Note: the PDK is modified. The flow below ran on IHP SG13G2 with a modified .lib file, in which the cells' delays, pin capacitances and power were randomly rescaled. The results are therefore not those of the original IHP SG13G2. The other PDK files (.lef, .gds, wire RC) are unchanged.

`src/rtl/pipelined_adder_pkg.sv`:
```
// ---------------------------------------------------------------------------
// pipelined_adder_pkg
//   Shared definitions for the pipelined ripple-carry adder:
//     - DEFAULT_WIDTH / DEFAULT_STAGES : default operand width and depth
//     - slice_width()                  : per-stage carry-slice width
//   The WIDTH % STAGES legality check is elaborated in pipelined_adder.
// ---------------------------------------------------------------------------
package pipelined_adder_pkg;

    localparam int DEFAULT_WIDTH  = 16;
    localparam int DEFAULT_STAGES = 4;

    // Bits handled by one pipeline stage.
    function automatic int slice_width(input int width, input int stages);
        return width / stages;
    endfunction

endpackage

```
`src/rtl/pipelined_adder_slice.sv`:
```
// ---------------------------------------------------------------------------
// pipelined_adder_slice
//   Combinational W-bit ripple-carry adder, one full-adder cell per bit.
//   Ports:
//     a, b : W-bit operands
//     ci   : carry-in
//     s    : W-bit sum
//     co   : carry-out of the top bit
// ---------------------------------------------------------------------------
module pipelined_adder_slice
    import pipelined_adder_pkg::*;
#(
    parameter int W = 4
) (
    input  logic [W-1:0] a,
    input  logic [W-1:0] b,
    input  logic         ci,
    output logic [W-1:0] s,
    output logic         co
);

    logic [W:0] carry;

    assign carry[0] = ci;

    for (genvar gi = 0; gi < W; gi++) begin : g_fa
        // Full-adder cell: sum and majority carry.
        assign s[gi]        = a[gi] ^ b[gi] ^ carry[gi];
        assign carry[gi+1]  = (a[gi] & b[gi]) | (carry[gi] & (a[gi] ^ b[gi]));
    end

    assign co = carry[W];

endmodule

```
`src/rtl/pipelined_adder.sv`:
```
// ---------------------------------------------------------------------------
// pipelined_adder
//   WIDTH-bit ripple-carry adder split into STAGES carry slices, one slice per
//   clock, with valid/ready handshakes on both sides. Latency is STAGES cycles,
//   throughput one result per cycle.
//
//   Optional feature macro: PIPELINED_ADDER_SUB_EN
//     defined   : 'sub' port exists; sub=1 computes a-b (b inverted, carry-in
//                 forced to 1, ci ignored; co=1 means no borrow)
//     undefined : no 'sub' port; plain a+b+ci
//
//   Ports:
//     clk, nrst          : clock, asynchronous active-low reset
//     in_valid/in_ready  : input handshake (in_ready = !out_valid || out_ready)
//     a, b, ci, [sub]    : operands, carry-in, [subtract mode]
//     out_valid/out_ready: output handshake
//     s, co, ovf         : sum, carry-out of MSB, signed overflow
// ---------------------------------------------------------------------------
module pipelined_adder
    import pipelined_adder_pkg::*;
#(
    parameter int WIDTH  = DEFAULT_WIDTH,
    parameter int STAGES = DEFAULT_STAGES
) (
    input  logic             clk,
    input  logic             nrst,
    input  logic             in_valid,
    output logic             in_ready,
    input  logic [WIDTH-1:0] a,
    input  logic [WIDTH-1:0] b,
    input  logic             ci,
`ifdef PIPELINED_ADDER_SUB_EN
    input  logic             sub,
`endif
    output logic             out_valid,
    input  logic             out_ready,
    output logic [WIDTH-1:0] s,
    output logic             co,
    output logic             ovf
);

    localparam int SLICE = slice_width(WIDTH, STAGES);

    if (STAGES < 1 || (WIDTH % STAGES) != 0) begin : g_bad_cfg
        $error("pipelined_adder: WIDTH must be a multiple of STAGES (STAGES >= 1)");
    end

    // Whole pipe advances together; it only holds when a result is stuck
    // at the output.
    logic en;
    assign en       = !out_valid || out_ready;
    assign in_ready = en;

    // Effective second operand and carry-in.
    logic [WIDTH-1:0] b_eff;
    logic             c_first;

    always_comb begin
`ifdef PIPELINED_ADDER_SUB_EN
        b_eff   = sub ? ~b : b;
        c_first = sub ? 1'b1 : ci;
`else
        b_eff   = b;
        c_first = ci;
`endif
    end

    for (genvar gi = 0; gi < STAGES; gi++) begin : g_stage
        // LO_W: result bits finished before this stage.
        // UP_W: operand bits not yet consumed when entering this stage.
        localparam int LO_W = gi * SLICE;
        localparam int UP_W = WIDTH - LO_W;

        logic [UP_W-1:0]      a_in;
        logic [UP_W-1:0]      b_in;
        logic                 c_in;
        logic                 v_in;
        logic [SLICE-1:0]     slc_s;
        logic                 slc_co;
        logic [LO_W+SLICE-1:0] sum_new;

        logic                  v_q, v_d;
        logic                  c_q, c_d;
        logic [LO_W+SLICE-1:0] sum_q, sum_d;

        if (gi == 0) begin : g_src
            assign a_in    = a;
            assign b_in    = b_eff;
            assign c_in    = c_first;
            assign v_in    = in_valid;
            assign sum_new = slc_s;
        end else begin : g_src
            assign a_in    = g_stage[gi-1].g_skew.a_q;
            assign b_in    = g_stage[gi-1].g_skew.b_q;
            assign c_in    = g_stage[gi-1].c_q;
            assign v_in    = g_stage[gi-1].v_q;
            assign sum_new = {slc_s, g_stage[gi-1].sum_q};
        end

        // The lowest unconsumed slice is always at the bottom of a_in/b_in.
        pipelined_adder_slice #(
            .W (SLICE)
        ) u_slice (
            .a  (a_in[SLICE-1:0]),
            .b  (b_in[SLICE-1:0]),
            .ci (c_in),
            .s  (slc_s),
            .co (slc_co)
        );

        always_comb begin
            v_d   = v_q;
            c_d   = c_q;
            sum_d = sum_q;
            if (en) begin
                v_d   = v_in;
                c_d   = slc_co;
                sum_d = sum_new;
            end
        end

        always_ff @(posedge clk or negedge nrst) begin
            if (!nrst) begin
                v_q   <= 1'b0;
                c_q   <= 1'b0;
                sum_q <= '0;
            end else begin
                v_q   <= v_d;
                c_q   <= c_d;
                sum_q <= sum_d;
            end
        end

        // Skew registers carry the still-unused upper operand bits forward;
        // the operand MSBs ride along to the last stage for overflow.
        if (gi < STAGES - 1) begin : g_skew
            logic [UP_W-SLICE-1:0] a_q, a_d;
            logic [UP_W-SLICE-1:0] b_q, b_d;

            always_comb begin
                a_d = a_q;
                b_d = b_q;
                if (en) begin
                    a_d = a_in[UP_W-1:SLICE];
                    b_d = b_in[UP_W-1:SLICE];
                end
            end

            always_ff @(posedge clk or negedge nrst) begin
                if (!nrst) begin
                    a_q <= '0;
                    b_q <= '0;
                end else begin
                    a_q <= a_d;
                    b_q <= b_d;
                end
            end
        end

        if (gi == STAGES - 1) begin : g_last
            logic ovf_q, ovf_d;

            // Same-sign operands producing a sum of the other sign.
            always_comb begin
                ovf_d = ovf_q;
                if (en) begin
                    ovf_d = (a_in[SLICE-1] == b_in[SLICE-1]) &&
                            (slc_s[SLICE-1] != a_in[SLICE-1]);
                end
            end

            always_ff @(posedge clk or negedge nrst) begin
                if (!nrst) begin
                    ovf_q <= 1'b0;
                end else begin
                    ovf_q <= ovf_d;
                end
            end
        end
    end

    assign out_valid = g_stage[STAGES-1].v_q;
    assign s         = g_stage[STAGES-1].sum_q;
    assign co        = g_stage[STAGES-1].c_q;
    assign ovf       = g_stage[STAGES-1].g_last.ovf_q;

endmodule

```
`config.mk`:
```
export PLATFORM = ihp-sg13g2
export DESIGN_NAME = pipelined_adder
export DESIGN_NICKNAME = d
export VERILOG_FILES = /design/src/rtl/pipelined_adder_pkg.sv /design/src/rtl/pipelined_adder_slice.sv /design/src/rtl/pipelined_adder.sv
export SDC_FILE = /design/constraint.sdc
export NUM_CORES = 1
export LEC_CHECK = 0
export ABC_CLOCK_PERIOD_IN_PS = 800
export BUFFER_PORTS_ARGS = -buffer_cell sg13g2_buf_2
export CAP_MARGIN = 20
export CORE_MARGIN = 17
export CORE_UTILIZATION = 51
export CTS_BUF_LIST = sg13g2_buf_16
export DETAILED_ROUTE_END_ITERATION = 8
export LIB_FILES = /design/modified/sg13g2_stdcell_typ_1p20V_25C.lib
export PLACE_DENSITY = 0.77
export SLEW_MARGIN = 15
export SYNTH_ARGS = -nofsm -noshare
export SYNTH_HDL_FRONTEND = slang
export SYNTH_HIERARCHICAL = 1
export SYNTH_SLANG_ARGS = --single-unit
```
`constraint.sdc`:
```
create_clock -name clk -period 0.8 [get_ports clk]
set_clock_uncertainty 0.05 [all_clocks]
set_input_delay 0.16 -clock clk [delete_from_list [all_inputs] [get_ports clk]]
set_output_delay 0.16 -clock clk [all_outputs]
set_load 0.01 [all_outputs]
```
`ihp-sg13g2_excerpts/config.mk`:
```
# Excerpt of ihp-sg13g2/config.mk
# A value set with ?= is a default, which the design's own settings replace.
export DONT_USE_CELLS += \
sg13g2_lgcp_1 \
sg13g2_sighold \
sg13g2_slgcp_1 \
sg13g2_dfrbp_2
export MIN_ROUTING_LAYER    ?= Metal2
export MAX_ROUTING_LAYER    ?= Metal5
```
`ihp-sg13g2_excerpts/tech.lef`:
```
# Excerpt of ihp-sg13g2/lef/sg13g2_tech.lef
LAYER Metal2
  TYPE ROUTING ;
  DIRECTION VERTICAL ;
  PITCH 0.48 ;
  WIDTH 0.20 ;
END Metal2
LAYER Metal3
  TYPE ROUTING ;
  DIRECTION HORIZONTAL ;
  PITCH 0.42 ;
  WIDTH 0.20 ;
END Metal3
LAYER Metal4
  TYPE ROUTING ;
  DIRECTION VERTICAL ;
  PITCH 0.48 ;
  WIDTH 0.20 ;
END Metal4
LAYER Metal5
  TYPE ROUTING ;
  DIRECTION HORIZONTAL ;
  PITCH 0.42 ;
  WIDTH 0.20 ;
END Metal5
# Excerpt of ihp-sg13g2/lef/sg13g2_stdcell.lef
SITE CoreSite
  CLASS CORE ;
  SIZE 0.48 BY 3.78 ;
END CoreSite
```
`ihp-sg13g2_excerpts/setRC.tcl`:
```
# Excerpt of ihp-sg13g2/setRC.tcl
# kohm/um and pF/um, for estimates until the routed wires are extracted.
set_layer_rc -layer Metal2 -resistance 2.53519E-03 -capacitance 1.69121E-04
set_layer_rc -layer Metal3 -resistance 1.54329E-03 -capacitance 1.82832E-04
set_layer_rc -layer Metal4 -resistance 6.31424E-04 -capacitance 1.66454E-04
set_layer_rc -layer Metal5 -resistance 6.84051E-04 -capacitance 8.57431E-05
set_wire_rc -signal -resistance 2.07259E-03 -capacitance 1.73072E-04
set_wire_rc -clock -resistance 2.48603E-03 -capacitance 1.44812E-04
```
`ihp-sg13g2_excerpts/modified/cells.lib`:
```
/* modified .lib: these are not the original PDK's values */
/* An excerpt, not the whole library; the values are the modified ones that the flow read. Cells:
   for some kinds of gate, the type with the most total area after synthesis of the first run. Some
   cells of the worst setup path after synthesis of the first run are included. Delay tables are
   given for some arcs of that path, cut to the rows and columns near its slews and loads. Of an
   arc's conditions, only those that set its delay on the path are kept. Further tables are
   examples, with their first few index points only. Other cells, attributes and tables are omitted.
   */
/* /design/modified/sg13g2_stdcell_typ_1p20V_25C.lib (modified) */
library (sg13g2_stdcell_typ_1p20V_25C) {
  delay_model : table_lookup;
  capacitive_load_unit (1,pf);
  leakage_power_unit : "1pW";
  time_unit : "1ns";
  voltage_unit : "1V";
  input_threshold_pct_fall : 50;
  input_threshold_pct_rise : 50;
  nom_voltage : 1.2;
  output_threshold_pct_fall : 50;
  output_threshold_pct_rise : 50;
  slew_lower_threshold_pct_fall : 20;
  slew_lower_threshold_pct_rise : 20;
  slew_upper_threshold_pct_fall : 80;
  slew_upper_threshold_pct_rise : 80;
  power_lut_template (POWER_7x7ds1) {
    variable_1 : input_transition_time;
    variable_2 : total_output_net_capacitance;
  }
  lu_table_template (TIMING_DELAY_7x7ds1) {
    variable_1 : input_net_transition;
    variable_2 : total_output_net_capacitance;
  }
  power_lut_template (passive_POWER_7x1ds1) {
    variable_1 : input_transition_time;
  }
  cell (sg13g2_a21oi_2) {
    area : 14.5152;
    cell_leakage_power : 162.552;
    pin (Y) {
      direction : "output";
      function : "!((A1*A2)+B1)";
      max_capacitance : 0.6;
      timing () {
        related_pin : "A1";
        timing_sense : negative_unate;
        timing_type : combinational;
        cell_fall (TIMING_DELAY_7x7ds1) {
          index_1 ("0.0186, 0.0966, 0.174");
          index_2 ("0.001, 0.0468");
          values ( \
            "0.0220176, 0.0815137", \
            "0.0388716, 0.107153", \
            "0.0492058, 0.129618" \
          );
        }
      }
    }
    pin (A1) {
      direction : "input";
      capacitance : 0.00767321;
      rise_capacitance : 0.00760071;
      fall_capacitance : 0.00774571;
    }
    pin (A2) {
      direction : "input";
      capacitance : 0.00802597;
      rise_capacitance : 0.0081462;
      fall_capacitance : 0.00790574;
    }
    pin (B1) {
      direction : "input";
      capacitance : 0.00744495;
      rise_capacitance : 0.00763178;
      fall_capacitance : 0.0072581;
    }
  }
  cell (sg13g2_and2_1) {
    area : 9.072;
    cell_leakage_power : 119.721;
    pin (X) {
      direction : "output";
      function : "(A*B)";
      max_capacitance : 0.3;
      timing () {
        related_pin : "A";
        timing_sense : positive_unate;
        timing_type : combinational;
        cell_rise (TIMING_DELAY_7x7ds1) {
          index_1 ("0.0186, 0.0966");
          index_2 ("0.001, 0.0234, 0.039");
          values ( \
            "0.0470712, 0.0959082, 0.126937", \
            "0.0699259, 0.119454, 0.150429" \
          );
        }
      }
    }
    pin (A) {
      direction : "input";
      capacitance : 0.00310192;
      rise_capacitance : 0.00310413;
      fall_capacitance : 0.0030997;
    }
    pin (B) {
      direction : "input";
      capacitance : 0.00309407;
      rise_capacitance : 0.00315919;
      fall_capacitance : 0.00302894;
    }
  }
  cell (sg13g2_buf_4) {
    area : 14.5152;
    cell_leakage_power : 172.051;
    pin (X) {
      direction : "output";
      function : "A";
      max_capacitance : 1.2;
      timing () {
        related_pin : "A";
        timing_sense : positive_unate;
        timing_type : combinational;
        cell_rise (TIMING_DELAY_7x7ds1) {
          index_1 ("0.0186, 0.0966");
          index_2 ("0.001, 0.0936");
          values ( \
            "0.0411004, 0.0849538", \
            "0.065286, 0.109825" \
          );
        }
      }
    }
    pin (A) {
      direction : "input";
      capacitance : 0.00403534;
      rise_capacitance : 0.00420653;
      fall_capacitance : 0.00386417;
    }
  }
  cell (sg13g2_dfrbpq_1) {
    area : 48.9888;
    cell_leakage_power : 250.153;
    pin (Q) {
      direction : "output";
      function : "IQ";
      max_capacitance : 0.3;
      timing () {
        related_pin : "CLK";
        timing_sense : non_unate;
        timing_type : rising_edge;
        cell_fall (TIMING_DELAY_7x7ds1) {
          index_1 ("0.0186, 0.0966");
          index_2 ("0.001, 0.0234");
          values ( \
            "0.092571, 0.125471", \
            "0.115136, 0.148112" \
          );
        }
      }
    }
    pin (CLK) {
      direction : "input";
      capacitance : 0.0025758;
      rise_capacitance : 0.0027615;
      fall_capacitance : 0.00235916;
      internal_power () {
        rise_power (passive_POWER_7x1ds1) {
          index_1 ("0.0186, 0.0966, 0.174");
          values ( \
            "0.00927931, 0.00895482, 0.008977" \
          );
        }
      }
    }
    pin (D) {
      direction : "input";
      capacitance : 0.00132025;
      rise_capacitance : 0.00131086;
      fall_capacitance : 0.00132964;
    }
    pin (RESET_B) {
      direction : "input";
      capacitance : 0.00473059;
      rise_capacitance : 0.00473983;
      fall_capacitance : 0.00472289;
    }
    ff (IQ,IQN) {
      clear : "RESET_B'";
      clocked_on : "CLK";
      next_state : "D";
    }
  }
  cell (sg13g2_mux2_1) {
    area : 18.144;
    cell_leakage_power : 120.706;
    pin (X) {
      direction : "output";
      function : "(!S*A0)+(S*A1)";
      max_capacitance : 0.3;
      timing () {
        related_pin : "S";
        timing_sense : negative_unate;
        timing_type : combinational;
        when : "(A0 * !A1)";
        cell_fall (TIMING_DELAY_7x7ds1) {
          index_1 ("0.0186, 0.0966, 0.174");
          index_2 ("0.001, 0.0234, 0.039");
          values ( \
            "0.101183, 0.149419, 0.175792", \
            "0.125554, 0.173738, 0.2002", \
            "0.141084, 0.189182, 0.215752" \
          );
        }
      }
      internal_power () {
        related_pin : "S";
        rise_power (POWER_7x7ds1) {
          index_1 ("0.0186, 0.0966");
          index_2 ("0.001, 0.0234, 0.039");
          values ( \
            "0.00925831, 0.00964652, 0.00967457", \
            "0.00916514, 0.00953366, 0.00959323" \
          );
        }
      }
    }
    pin (A0) {
      direction : "input";
      capacitance : 0.00294738;
      rise_capacitance : 0.00299239;
      fall_capacitance : 0.00290236;
    }
    pin (A1) {
      direction : "input";
      capacitance : 0.00305769;
      rise_capacitance : 0.00310251;
      fall_capacitance : 0.00301286;
    }
    pin (S) {
      direction : "input";
      capacitance : 0.00535333;
      rise_capacitance : 0.00540239;
      fall_capacitance : 0.00530427;
    }
  }
  cell (sg13g2_nand2_1) {
    area : 7.2576;
    cell_leakage_power : 66.6214;
    pin (Y) {
      direction : "output";
      function : "!(A*B)";
      max_capacitance : 0.3;
      timing () {
        related_pin : "B";
        timing_sense : negative_unate;
        timing_type : combinational;
        cell_fall (TIMING_DELAY_7x7ds1) {
          index_1 ("0.0186, 0.0966");
          index_2 ("0.001, 0.0234");
          values ( \
            "0.0262957, 0.0961313", \
            "0.0447708, 0.123795" \
          );
        }
      }
    }
    pin (A) {
      direction : "input";
      capacitance : 0.00288593;
      rise_capacitance : 0.00292764;
      fall_capacitance : 0.00284422;
    }
    pin (B) {
      direction : "input";
      capacitance : 0.00297812;
      rise_capacitance : 0.00309603;
      fall_capacitance : 0.0028602;
    }
  }
  cell (sg13g2_nor2_1) {
    area : 7.2576;
    cell_leakage_power : 46.4372;
    pin (Y) {
      direction : "output";
      function : "!(A+B)";
      max_capacitance : 0.3;
      timing () {
        related_pin : "A";
        timing_sense : negative_unate;
        timing_type : combinational;
        cell_rise (TIMING_DELAY_7x7ds1) {
          index_1 ("0.0186, 0.0966");
          index_2 ("0.001, 0.0234, 0.039");
          values ( \
            "0.0230713, 0.0951044, 0.144483", \
            "0.0360858, 0.112222, 0.161767" \
          );
        }
      }
    }
    pin (A) {
      direction : "input";
      capacitance : 0.00416573;
      rise_capacitance : 0.00412669;
      fall_capacitance : 0.00420478;
    }
    pin (B) {
      direction : "input";
      capacitance : 0.00399911;
      rise_capacitance : 0.00410009;
      fall_capacitance : 0.00389812;
    }
  }
  cell (sg13g2_o21ai_1) {
    area : 9.072;
    cell_leakage_power : 116.509;
    pin (Y) {
      direction : "output";
      function : "!((A1+A2)*B1)";
      max_capacitance : 0.3;
      timing () {
        related_pin : "A1";
        timing_sense : negative_unate;
        timing_type : combinational;
        cell_rise (TIMING_DELAY_7x7ds1) {
          index_1 ("0.0186, 0.0966");
          index_2 ("0.001, 0.0234, 0.039");
          values ( \
            "0.0481259, 0.161011, 0.238308", \
            "0.0686508, 0.184343, 0.261844" \
          );
        }
      }
      timing () {
        related_pin : "A2";
        timing_sense : negative_unate;
        timing_type : combinational;
        cell_rise (TIMING_DELAY_7x7ds1) {
          index_1 ("0.0186, 0.0966");
          index_2 ("0.001, 0.0234");
          values ( \
            "0.0421083, 0.155782", \
            "0.0632861, 0.181434" \
          );
        }
      }
    }
    pin (A1) {
      direction : "input";
      capacitance : 0.00360756;
      rise_capacitance : 0.00370667;
      fall_capacitance : 0.00350844;
    }
    pin (A2) {
      direction : "input";
      capacitance : 0.00357444;
      rise_capacitance : 0.00377447;
      fall_capacitance : 0.00337442;
    }
    pin (B1) {
      direction : "input";
      capacitance : 0.0034343;
      rise_capacitance : 0.00353059;
      fall_capacitance : 0.00333801;
    }
  }
  cell (sg13g2_or2_1) {
    area : 9.072;
    cell_leakage_power : 58.5964;
    pin (X) {
      direction : "output";
      function : "(A+B)";
      max_capacitance : 0.3;
      timing () {
        related_pin : "A";
        timing_sense : positive_unate;
        timing_type : combinational;
        cell_rise (TIMING_DELAY_7x7ds1) {
          index_1 ("0.0186, 0.0966");
          index_2 ("0.001, 0.0234, 0.039");
          values ( \
            "0.0501664, 0.108883, 0.147539", \
            "0.0832421, 0.142425, 0.181127" \
          );
        }
      }
    }
    pin (A) {
      direction : "input";
      capacitance : 0.00232062;
      rise_capacitance : 0.00231174;
      fall_capacitance : 0.0023295;
    }
    pin (B) {
      direction : "input";
      capacitance : 0.00215929;
      rise_capacitance : 0.00220802;
      fall_capacitance : 0.00211055;
    }
  }
  cell (sg13g2_xnor2_1) {
    area : 14.5152;
    cell_leakage_power : 114.913;
    pin (Y) {
      direction : "output";
      function : "!(A^B)";
      max_capacitance : 0.3;
      timing () {
        related_pin : "B";
        timing_sense : non_unate;
        timing_type : combinational;
        cell_rise (TIMING_DELAY_7x7ds1) {
          index_1 ("0.0186, 0.0966");
          index_2 ("0.001, 0.0234, 0.039");
          values ( \
            "0.025927, 0.0991155, 0.148628", \
            "0.0414915, 0.118923, 0.168595" \
          );
        }
      }
      internal_power () {
        related_pin : "B";
        rise_power (POWER_7x7ds1) {
          index_1 ("0.0186, 0.0966");
          index_2 ("0.001, 0.0234, 0.039");
          values ( \
            "0.00763647, 0.00760474, 0.00743148", \
            "0.00731277, 0.00746412, 0.00742734" \
          );
        }
      }
    }
    pin (A) {
      direction : "input";
      capacitance : 0.00685858;
      rise_capacitance : 0.00689908;
      fall_capacitance : 0.00681809;
    }
    pin (B) {
      direction : "input";
      capacitance : 0.00620774;
      rise_capacitance : 0.00623372;
      fall_capacitance : 0.00618175;
    }
  }
}
```
Results with the modified .lib:
# == Use of the excerpt's cells after synthesis of the first run ==
# synth_cells_by_type
cell_type,count,total_area_um2
dfrbpq_1,97,4751.9
mux2_1,96,1741.8
xnor2_1,28,406.4
o21ai_1,16,145.2
buf_4,9,130.6
nand2_1,17,123.4
a21oi_2,4,58.1
or2_1,5,45.4
and2_1,4,36.3
nor2_1,5,36.3
other types (5),17,212.1
all cells,298,7687.5

# == Cell delays on the worst setup path before layout of the first run ==
# OpenSTA, ideal clock, no wires.
# synth_launch
path_kind,reg-to-reg
launch_clock_arrival_ns,0.0000
# synth_arcs
cell_type,pins,edges,in_slew_ns,load_pF,arc_delay_ns
dfrbpq_1,CLK to Q,rise to fall,0.0000,0.0202,0.1154
o21ai_1,A1 to Y,fall to rise,0.0417,0.0108,0.1038
a21oi_2,A1 to Y,rise to fall,0.1027,0.0204,0.0690
o21ai_1,A2 to Y,fall to rise,0.0539,0.0031,0.0625
nand2_1,B to Y,rise to fall,0.0521,0.0062,0.0513
xnor2_1,B to Y,fall to rise,0.0375,0.0085,0.0546
mux2_1,S to X,rise to fall,0.0560,0.0040,0.1192
a21oi_1,A2 to Y,fall to rise,0.0278,0.0013,0.0367
# synth_capture
arrival_ns,0.6124
t_required_ns,0.6799
path_slack_ns,0.0674

Results with the modified .lib:
==> results of run 1 <==
[synthesized netlist by cell type]
| cell type | n | area share |
|---|---|---|
| or2_1 | 5 | 0.0059 |
| nor2_1 | 5 | 0.0047 |
| a21oi_1 | 5 | 0.0059 |
| o21ai_1 | 16 | 0.019 |
| dfrbpq_1 | 97 | 0.62 |
| xnor2_1 | 28 | 0.053 |
| a21oi_2 | 4 | 0.0076 |
| xor2_1 | 4 | 0.0076 |
| mux2_1 | 96 | 0.23 |
| a22oi_1 | 4 | 0.0056 |
| nand2_1 | 17 | 0.016 |
| and2_1 | 4 | 0.0047 |
| buf_8 | 2 | 0.0061 |
| buf_4 | 9 | 0.017 |
| nand2b_1 | 2 | 0.0024 |
[worst paths after layout]
path,start,end,depth (start not counted)
max in group asynchronous,nrst,g_stage[1].sum_q[7],4
min in group asynchronous,nrst,g_stage[1].g_skew.a_q[6],1
worst max-delay path,g_stage[2].c_q,ovf,8
worst min-delay path,a[12],g_stage[0].g_skew.a_q[8],2
worst min register to register,g_stage[2].v_q,out_valid,1
worst max register to register,g_stage[2].c_q,ovf,8
[where the power goes]
group          switching (W)  internal [W]
combinational        0.00175       0.00309
sequential          0.000949       0.00793
clock                0.00145       0.00351
[cells by family (layout without fill, tap and decap cells)]
group / after synthesis / count (layout) / share of synthesized area
AO/OA/AOI/OAI: 29 / 29 / 0.0380
AND/OR/NAND/NOR: 33 / 33 / 0.0338
multiplexers: 96 / 96 / 0.227
buffers and inverters: 11 / 131 / 0.0231
flip-flops: 97 / 97 / 0.618
XOR/XNOR: 32 / 32 / 0.0604
[area by class of cell]
cell class | instances | area, um^2
fillers | 642 | 5040
clock inverters | 15 | 81.6
multi-input cells | 190 | 2760
clock buffers | 17 | 771
repair buffers | 99 | 933
flip-flops and latches | 97 | 4760
[worst reg2reg max path: stages (launching register included)]
cell and delay, ps:
dfrbpq_2 110, o21ai_1 70, buf_2 60, a21oi_2 40, o21ai_1 70, nand2_1 60, xnor2_1 60, mux2_1 130
a21oi_2 40
[through the flow]
step | std cells | total power [W] | utilization | instance area, um^2
floorplan | 298 | 0.0123 | - | 7690
global placement | 381 | 0.0135 | 0.586 | 8400
detailed placement | 382 | 0.0137 | 0.586 | 8410
CTS | 414 | 0.0187 | 0.646 | 9260
global route | 418 | 0.0196 | 0.649 | 9300
finish | 418 | 0.0187 | 0.649 | 9300
[what timing repair did]
action                                 4_1_cts  5_1_grt
setup buffers                                0        4
hold buffers                                 0        0
resized for setup                            0        4
endpoints found under the hold margin        0        0
setup endpoints to repair                    0        1
[state kept, by name, summed over array words and instances (netlist names)]
signal and count:
g_stage.g_skew.a_q 24, g_stage.g_skew.b_q 24, g_stage.sum_q 24, s 16, g_stage.c_q 3, g_stage.v_q 3
co 1, out_valid 1, ovf 1
[metal layers]
| metal | routed length, um | global-route usage | up-vias |
|---|---|---|---|
| Metal2 | 5780 | 0.155 | 1098 |
| Metal1 | - | - | 1349 |
| Metal4 | 92 | 0 | 0 |
| Metal5 | 0 | 0 | - |
| Metal3 | 4600 | 0.0954 | 13 |
==> results.toml, run 1 <==
[grt]
grt_overflow = 0
grt_max_degree = 17
first_global_vias = 2717
grt_first_pass_wirelength_um = 17000
track_usage = 0.0609
grt_antenna_before_repair = 0

[timing]
fin_ws_ps = 34.9
drv_fanout = 1
maxSlewHeadroom = 0.948
finalSetupViolations = 0
slew_viol_final = 0
whs_ps = 107
setup-tns-final_ps = 0
post-route-min-period_ps = 765
period_share = 0.956
max_freq_mhz = 1310
tightestPinTransition_ps = 130
hold_viol = 0
rsz0062_at_grt = "yes"

[placed_design]
place.gp.congestion = 0.509
dp_slack_ps = 15.4
io_buffers = 56
dp_hpwl_um = 7880

[drt]
drc = 0
first_iter_violations = 147
via_per_inst = 5.89
drtAntennaViolNets = 0
vias = 2460
drt-total-wl_um = 10500
routedWlPerCell_um = 25.0
drt-pass1-iter-count = 4

[finish]
drive_above_1_share = 0.237
final_common_cell = "mux2_1"
final_cell_mix = "96 x mux2_1, 95 x dfrbpq_1, 69 x buf_2"
fin_nets = 442
syn_to_final_growth_pct = 21.0
diodes = 0

[setup_path]
worstPathRequired_ps = 790
worst_setup_path_start_kind = "register"
cpMaxStageDelayCell = "mux2_1"
ff2ff_setup_slack_ps = 30
cp-end-kind = "register"
path_class = "reg -> reg"
critPathBufInv = 1
crit_arrival_ps = 760
slowest_delay_ps = 130
critical_path_peak_fanout = 4
critPathTopFamily = "compound AO/OA/AOI/OAI gates"
path_cells = "o21ai_1 -> buf_2 -> a21oi_2 -> o21ai_1 -> nand2_1 -> xnor2_1 -> mux2_1 -> a21oi_2"

[floorplanning]
io_pins = 57
fp.dieArea_um2 = 24600
core_area_um2 = 14300
initial_utilization = 0.536
die_height_um = 157
rows = 31
die_w_um = 157
nWellTaps = 0

[clock_network]
cts_sinks = 97
htreeDepth = 4
cts_buffers = 17
cts_tree = "done"
cts_buffer_depth = 2
root_buffer = "buf_16"
path_clk_slew_ps = 10
clk_latency_ps = 120

[status]
violations = "fanout limit"
outcome = "finished with violations"

[synth]
syn_inst = 298
yosysSeqAreaShare = 0.618
yosysWarnings = 7
syn_avg_cell_area_um2 = 25.8
syn_area_um2 = 7690
syn_nets = 335
synth-seq-cells = 97
synth_cell_types = 15

[power_and_ir_drop]
ir_worst_vdd_v = 0.0356
leakage_nw = 269
power.density_nw_per_um2 = 2010

[job]
drv_cap = 0

[worst_hold_path]
hp-class = "in -> reg"
No activity file was read; power rests on OpenSTA's default activity.
==> inputs of run 2 (changes only) <==
--- a/config.mk
+++ b/config.mk
@@ -10,9 +10,9 @@
 export CAP_MARGIN = 20
 export CORE_MARGIN = 17
-export CORE_UTILIZATION = 51
-export CTS_BUF_LIST = sg13g2_buf_16
+export CORE_UTILIZATION = 53
+export CTS_BUF_LIST = sg13g2_buf_2
 export DETAILED_ROUTE_END_ITERATION = 8
 export LIB_FILES = /design/modified/sg13g2_stdcell_typ_1p20V_25C.lib
-export PLACE_DENSITY = 0.77
+export PLACE_DENSITY = 0.8
 export SLEW_MARGIN = 15
 export SYNTH_ARGS = -nofsm -noshare
==> constraint.sdc (replaced) <==
create_clock -name clk -period 0.8 [get_ports clk]
set_clock_uncertainty 0.05 [all_clocks]
set_input_delay 0.04 -clock clk [delete_from_list [all_inputs] [get_ports clk]]
set_output_delay 0.04 -clock clk [all_outputs]
set_load 0.01 [all_outputs]
Results with the modified .lib:
==> run 2 against run 1 <==
The flow still finishes with violations (fanout limit). Sequential share of layout area increased by 0.37 points. Via count up 5.5%. Maximum frequency is 1.7% lower. Sequential power hardly changed. Non-clock buffer count is 36 higher.
==> results.toml, run 2 (synthesis gave the netlist of run 1 again) <==
[status]
outcome = "finished with violations"
violations = "fanout limit"

[power_and_ir_drop]
p_comb_frac = 0.313
ir_worst_vdd_v = 0.0274
power_frac_seq = 0.568
cell_internal_pwr_w = 0.0119
leakage_nw = 254
power.density_nw_per_um2 = 1690
p_sw_w = 0.00372
switching_share = 0.238
p_clk_frac = 0.119

[timing]
tightestPinTransition_ps = 135
fin_ws_ps = 21.7
period_share = 0.973
max_freq_mhz = 1280
hold_viol = 0
slew_viol_final = 0
post-route-min-period_ps = 778
drv_fanout = 1
whs_ps = 17.0
finalSetupViolations = 0
rsz0062_at_grt = "yes"
maxSlewHeadroom = 0.946

[finish]
fillers = 646
diodes = 0
fin_nets = 478
reg_top3 = "g_stage.g_skew.a_q x24, g_stage.g_skew.b_q x24, g_stage.sum_q x24"
syn_to_final_growth_pct = 20.2
final_cell_mix = "96 x mux2_1, 96 x buf_2, 95 x dfrbpq_1"
instances_no_fill = 454
drive_above_1_share = 0.231
final_util = 0.657

[floorplanning]
die_height_um = 154
initial_utilization = 0.547
nWellTaps = 0
fp.dieArea_um2 = 23900
io_pins = 57
rows = 31
die_w_um = 154
core_area_um2 = 14100

[grt]
track_usage = 0.0647
grt_first_pass_wirelength_um = 18000
grt_antenna_before_repair = 0
first_global_vias = 2903
grt_overflow = 0
grt_max_degree = 17

[placed_design]
dp_hpwl_um = 7850
io_buffers = 56
dp_slack_ps = -8.65
dp_cells = 383
place.gp.congestion = 0.508

[drt]
vias = 2595
drt-pass1-iter-count = 4
via_per_inst = 5.72
drtAntennaViolNets = 0
first_iter_violations = 155
routedWlPerCell_um = 23.8
drc = 0
drt-total-wl_um = 10800

[clock_network]
cts_tree = "done"
root_buffer = "buf_2"
cts_buffer_depth = 2
cts_sinks = 97
path_clk_slew_ps = 50
cts_buffers = 17
clk_latency_ps = 190
htreeDepth = 4

[setup_path]
critPathBufInv = 2
path_cells = "o21ai_1 -> buf_2 -> a21oi_2 -> buf_1 -> nand2_1 -> nand2_1 -> xnor2_1 -> mux2_1 -> a21oi_2"
reg2reg_from = "g_stage[2].g_skew.a_q[0]"
slowest_delay_ps = 140
crit_arrival_ps = 840
path_class = "reg -> reg"
critical_path_peak_fanout = 4
r2r_cells = 9
cpMaxStageDelayCell = "dfrbpq_1"
ff2ff_setup_slack_ps = 20
critPathTopFamily = "flip-flops"
worst_setup_path_start_kind = "register"
worstPathRequired_ps = 870
cp-end-kind = "register"
r2r_end = "ovf"

[job]
drv_cap = 0

[worst_hold_path]
min_to = "g_stage[0].sum_q[2]"
min-delay-start = "b[2]"
hold_path_depth = 4
hp-class = "in -> reg"
==> run 2: changes by cell type in the layout (fill, tap and decap cells not counted) <==
cell	before	now
buf_1	24	35
buf_16	17	0
inv_1	15	0
buf_2	69	96
dlygate4sd3_1	0	34
buf_8	5	1
==> run 2: metal layers <==
metal   vias to the layer above  part of all wire  wire length [um]  global-route usage
Metal3                       24              0.43              4660               0.104
Metal2                     1155              0.56              6010               0.161
Metal1                     1416                 -                 -                   -
Metal4                        0             0.010               113                   0
Metal5                        -                 0                 0                   0
==> run 2: worst reg2reg max path, stage by stage, from the launching register on <==
cell and delay (ps):
dfrbpq_1 140, o21ai_1 40, buf_2 50, a21oi_2 60, buf_1 50, nand2_1 40, nand2_1 40, xnor2_1 70
mux2_1 140, a21oi_2 40
==> run 2: area by class of cell <==
type	count	area, um^2	share of cell area
multi-input cells	190	2760	0.299
repair buffers	135	1430	0.155
clock buffers	32	290	0.0314
flip-flops and latches	97	4760	0.515
==> run 2: power by group through the flow <==
stage | sequential [W] | clock, W | combinational (W)
4_1_cts | 0.00889 | 0.00192 | 0.00480
5_1_grt | 0.00909 | 0.00211 | 0.00536
6_report | 0.00887 | 0.00186 | 0.00489
3_3_place_gp | 0.00887 | 0 | 0.00454
2_1_floorplan | 0.00875 | 0 | 0.00359
3_5_place_dp | 0.00894 | 0 | 0.00466
==> run 2: how the worst max path moves through the flow <==
stage               cells after the start  slack (ps)                      from   to
floorplan                               7          70  g_stage[2].g_skew.b_q[0]  ovf
global placement                        7          60  g_stage[2].g_skew.b_q[0]  ovf
detailed placement                      7          -9  g_stage[2].g_skew.b_q[0]  ovf
CTS                                     8          20  g_stage[2].g_skew.b_q[0]  ovf
global route                            8         -20            g_stage[2].c_q  ovf
finish                                  9          20  g_stage[2].g_skew.a_q[0]  ovf
==> run 2: through the flow <==
stage | instance area [um^2] | power (W) | setup TNS [ps]
after global placement | 8340 | 0.0134 | 0
after floorplan | 7690 | 0.0123 | 0
after CTS | 9090 | 0.0156 | 0
after global routing | 9240 | 0.0166 | -18.8
final | 9240 | 0.0156 | 0
after detailed placement | 8340 | 0.0136 | -8.65
==> run 2: timing repair <==
item | CTS | global route
setup endpoints to repair | 1 | 1
hold buffers | 27 | 7
endpoints found under the hold margin | 29 | 4
setup buffers | 2 | 3
pin swaps | 1 | 5
gates resized for setup | 0 | 3
==> inputs of run 3 (changes only) <==
CORE_UTILIZATION = 51   (was 53)
CTS_BUF_LIST = unset   (was sg13g2_buf_2)
MAX_ROUTING_LAYER = Metal4   (was unset)
PLACE_DENSITY = 0.77   (was 0.8)
Results with the modified .lib:
==> run 3 against run 2 <==
The flow still finishes with violations (fanout limit). Final area increased by 1.3%. Final cell count decreased by 2.4%. Sequential power about the same. Sequential share of layout area decreased by 0.71 points. First-iteration DRC count decreased by 38%. Global-route usage increased by 2.2 points. Maximum frequency increased by 3.8%. Via count decreased by 2.9%.
==> results.toml, run 3 (synthesis gave the netlist of run 1 again) <==
[finish]
reg_top3 = "g_stage.g_skew.a_q x24, g_stage.g_skew.b_q x24, g_stage.sum_q x24"
instances_no_fill = 443
drive_above_1_share = 0.228
syn_to_final_growth_pct = 21.7
diodes = 0
final_cell_mix = "97 x dfrbpq_1, 96 x mux2_1, 76 x buf_2"
fin_area_um2 = 9360
fin_nets = 467
final_common_cell = "dfrbpq_1"
fillers = 626

[power_and_ir_drop]
switching_share = 0.227
cell_internal_pwr_w = 0.0131
p_sw_w = 0.00384
ir_worst_vdd_v = 0.0227
p_clk_frac = 0.192
leakage_nw = 269
power.density_nw_per_um2 = 1800
power_frac_seq = 0.525
p_comb_frac = 0.282

[setup_path]
cpMostUsedCell = "o21ai_1"
critPathTopFamily = "compound AO/OA/AOI/OAI gates"
critPathBufInv = 1
critical_path_peak_fanout = 3
cp-end-kind = "register"
slowest_delay_ps = 120
worstPathRequired_ps = 870
crit_arrival_ps = 820
path_class = "reg -> reg"
path_cells = "o21ai_1 -> buf_2 -> a21oi_2 -> o21ai_1 -> nand2_1 -> xnor2_1 -> mux2_1 -> a21oi_1"
cpMaxStageDelayCell = "mux2_1"
worst_setup_path_start_kind = "register"

[floorplanning]
nWellTaps = 0
die_height_um = 157
core_area_um2 = 14300
fp.dieArea_um2 = 24600
die_w_um = 157
io_pins = 57
rows = 31
initial_utilization = 0.536

[grt]
first_global_vias = 2809
grt_antenna_before_repair = 0
grt_first_pass_wirelength_um = 17700
grt_overflow = 0
grt_max_degree = 17
track_usage = 0.0866

[status]
outcome = "finished with violations"
violations = "fanout limit"

[timing]
tightestPinTransition_ps = 132
fin_ws_ps = 50.5
drv_fanout = 1
post-route-min-period_ps = 749
period_share = 0.937
setup-tns-final_ps = 0
slew_viol_final = 0
whs_ps = 13.0
hold_viol = 0
maxSlewHeadroom = 0.947
finalSetupViolations = 0
max_freq_mhz = 1330

[drt]
drc = 0
via_per_inst = 5.69
first_iter_violations = 96
drt-pass1-iter-count = 4
drtAntennaViolNets = 0
vias = 2521
wl_metal2_um = 5710
wl_metal3_um = 4670
routedWlPerCell_um = 23.7
dr_wl_metal4_um = 109
drt-total-wl_um = 10500
top_layer = "Metal4"

[clock_network]
root_buffer = "buf_4"
cts_sinks = 97
path_clk_slew_ps = 20
cts_buffer_depth = 2
cts-resized-gates = 0
clk_latency_ps = 190
cts_tree = "done"
cts_buffers = 17
htreeDepth = 4

[placed_design]
dp_slack_ps = 44.8
place.gp.congestion = 0.637
dp_hpwl_um = 7580
placed_cell_area_um2 = 8340
io_buffers = 56
dp_cells = 380

[job]
drv_cap = 0

[worst_hold_path]
hp-class = "in -> reg"
run 3: metrics by stage:
stage               utilization  total power [W]
floorplan                     -           0.0123
global placement          0.582           0.0134
detailed placement        0.582           0.0136
CTS                       0.651           0.0170
global route              0.652           0.0178
finish                    0.652           0.0169
run 3: path summary, 6_finish.rpt:
check                                                 end      startpoint  slack [ps]  depth (start not counted)
worst max-delay path                                  ovf  g_stage[2].c_q          50                          8
worst max register to register                        ovf  g_stage[2].c_q          50                          8
worst min register to register                        ovf             ovf         130                          2
max in group asynchronous        g_stage[0].g_skew.b_q[3]            nrst         340                          4
min in group asynchronous       g_stage[0].g_skew.b_q[11]            nrst         140                          2
worst min-delay path                  g_stage[0].sum_q[2]            a[2]          10                          4
run 3: power groups by stage:
| stage | clock, W | combinational [W] | sequential (W) |
|---|---|---|---|
| CTS | 0.00332 | 0.00477 | 0.00890 |
| global placement | 0 | 0.00456 | 0.00886 |
| floorplan | 0 | 0.00359 | 0.00875 |
| detailed placement | 0 | 0.00466 | 0.00892 |
| finish | 0.00325 | 0.00477 | 0.00887 |
| global route | 0.00349 | 0.00523 | 0.00909 |
run 3: final cells by class:
type                       count  area, um^2  share of cell area
clock buffer                  32         528              0.0564
multi-input combinational    190        2760               0.295
sequential                    97        4750               0.508
timing repair buffer         124        1320               0.141
run 3: metal layers:
| layer | up-vias | global-route usage |
|---|---|---|
| Metal1 | 1403 | - |
| Metal2 | 1097 | 0.154 |
| Metal3 | 21 | 0.102 |
| Metal4 | 0 | 0 |
| Metal5 | - | - |
run 3: timing repair:
action	in CTS	in global routing
hold buffers	29	0
endpoints found under the setup margin	0	1
setup buffers	0	2
hold endpoints to repair	31	0
run 3: worst reg2reg max path: stages, from the launching register on:
cell,delay [ps]
dfrbpq_1,110
o21ai_1,70
buf_2,60
a21oi_2,40
o21ai_1,60
nand2_1,60
xnor2_1,70
mux2_1,120
a21oi_1,40
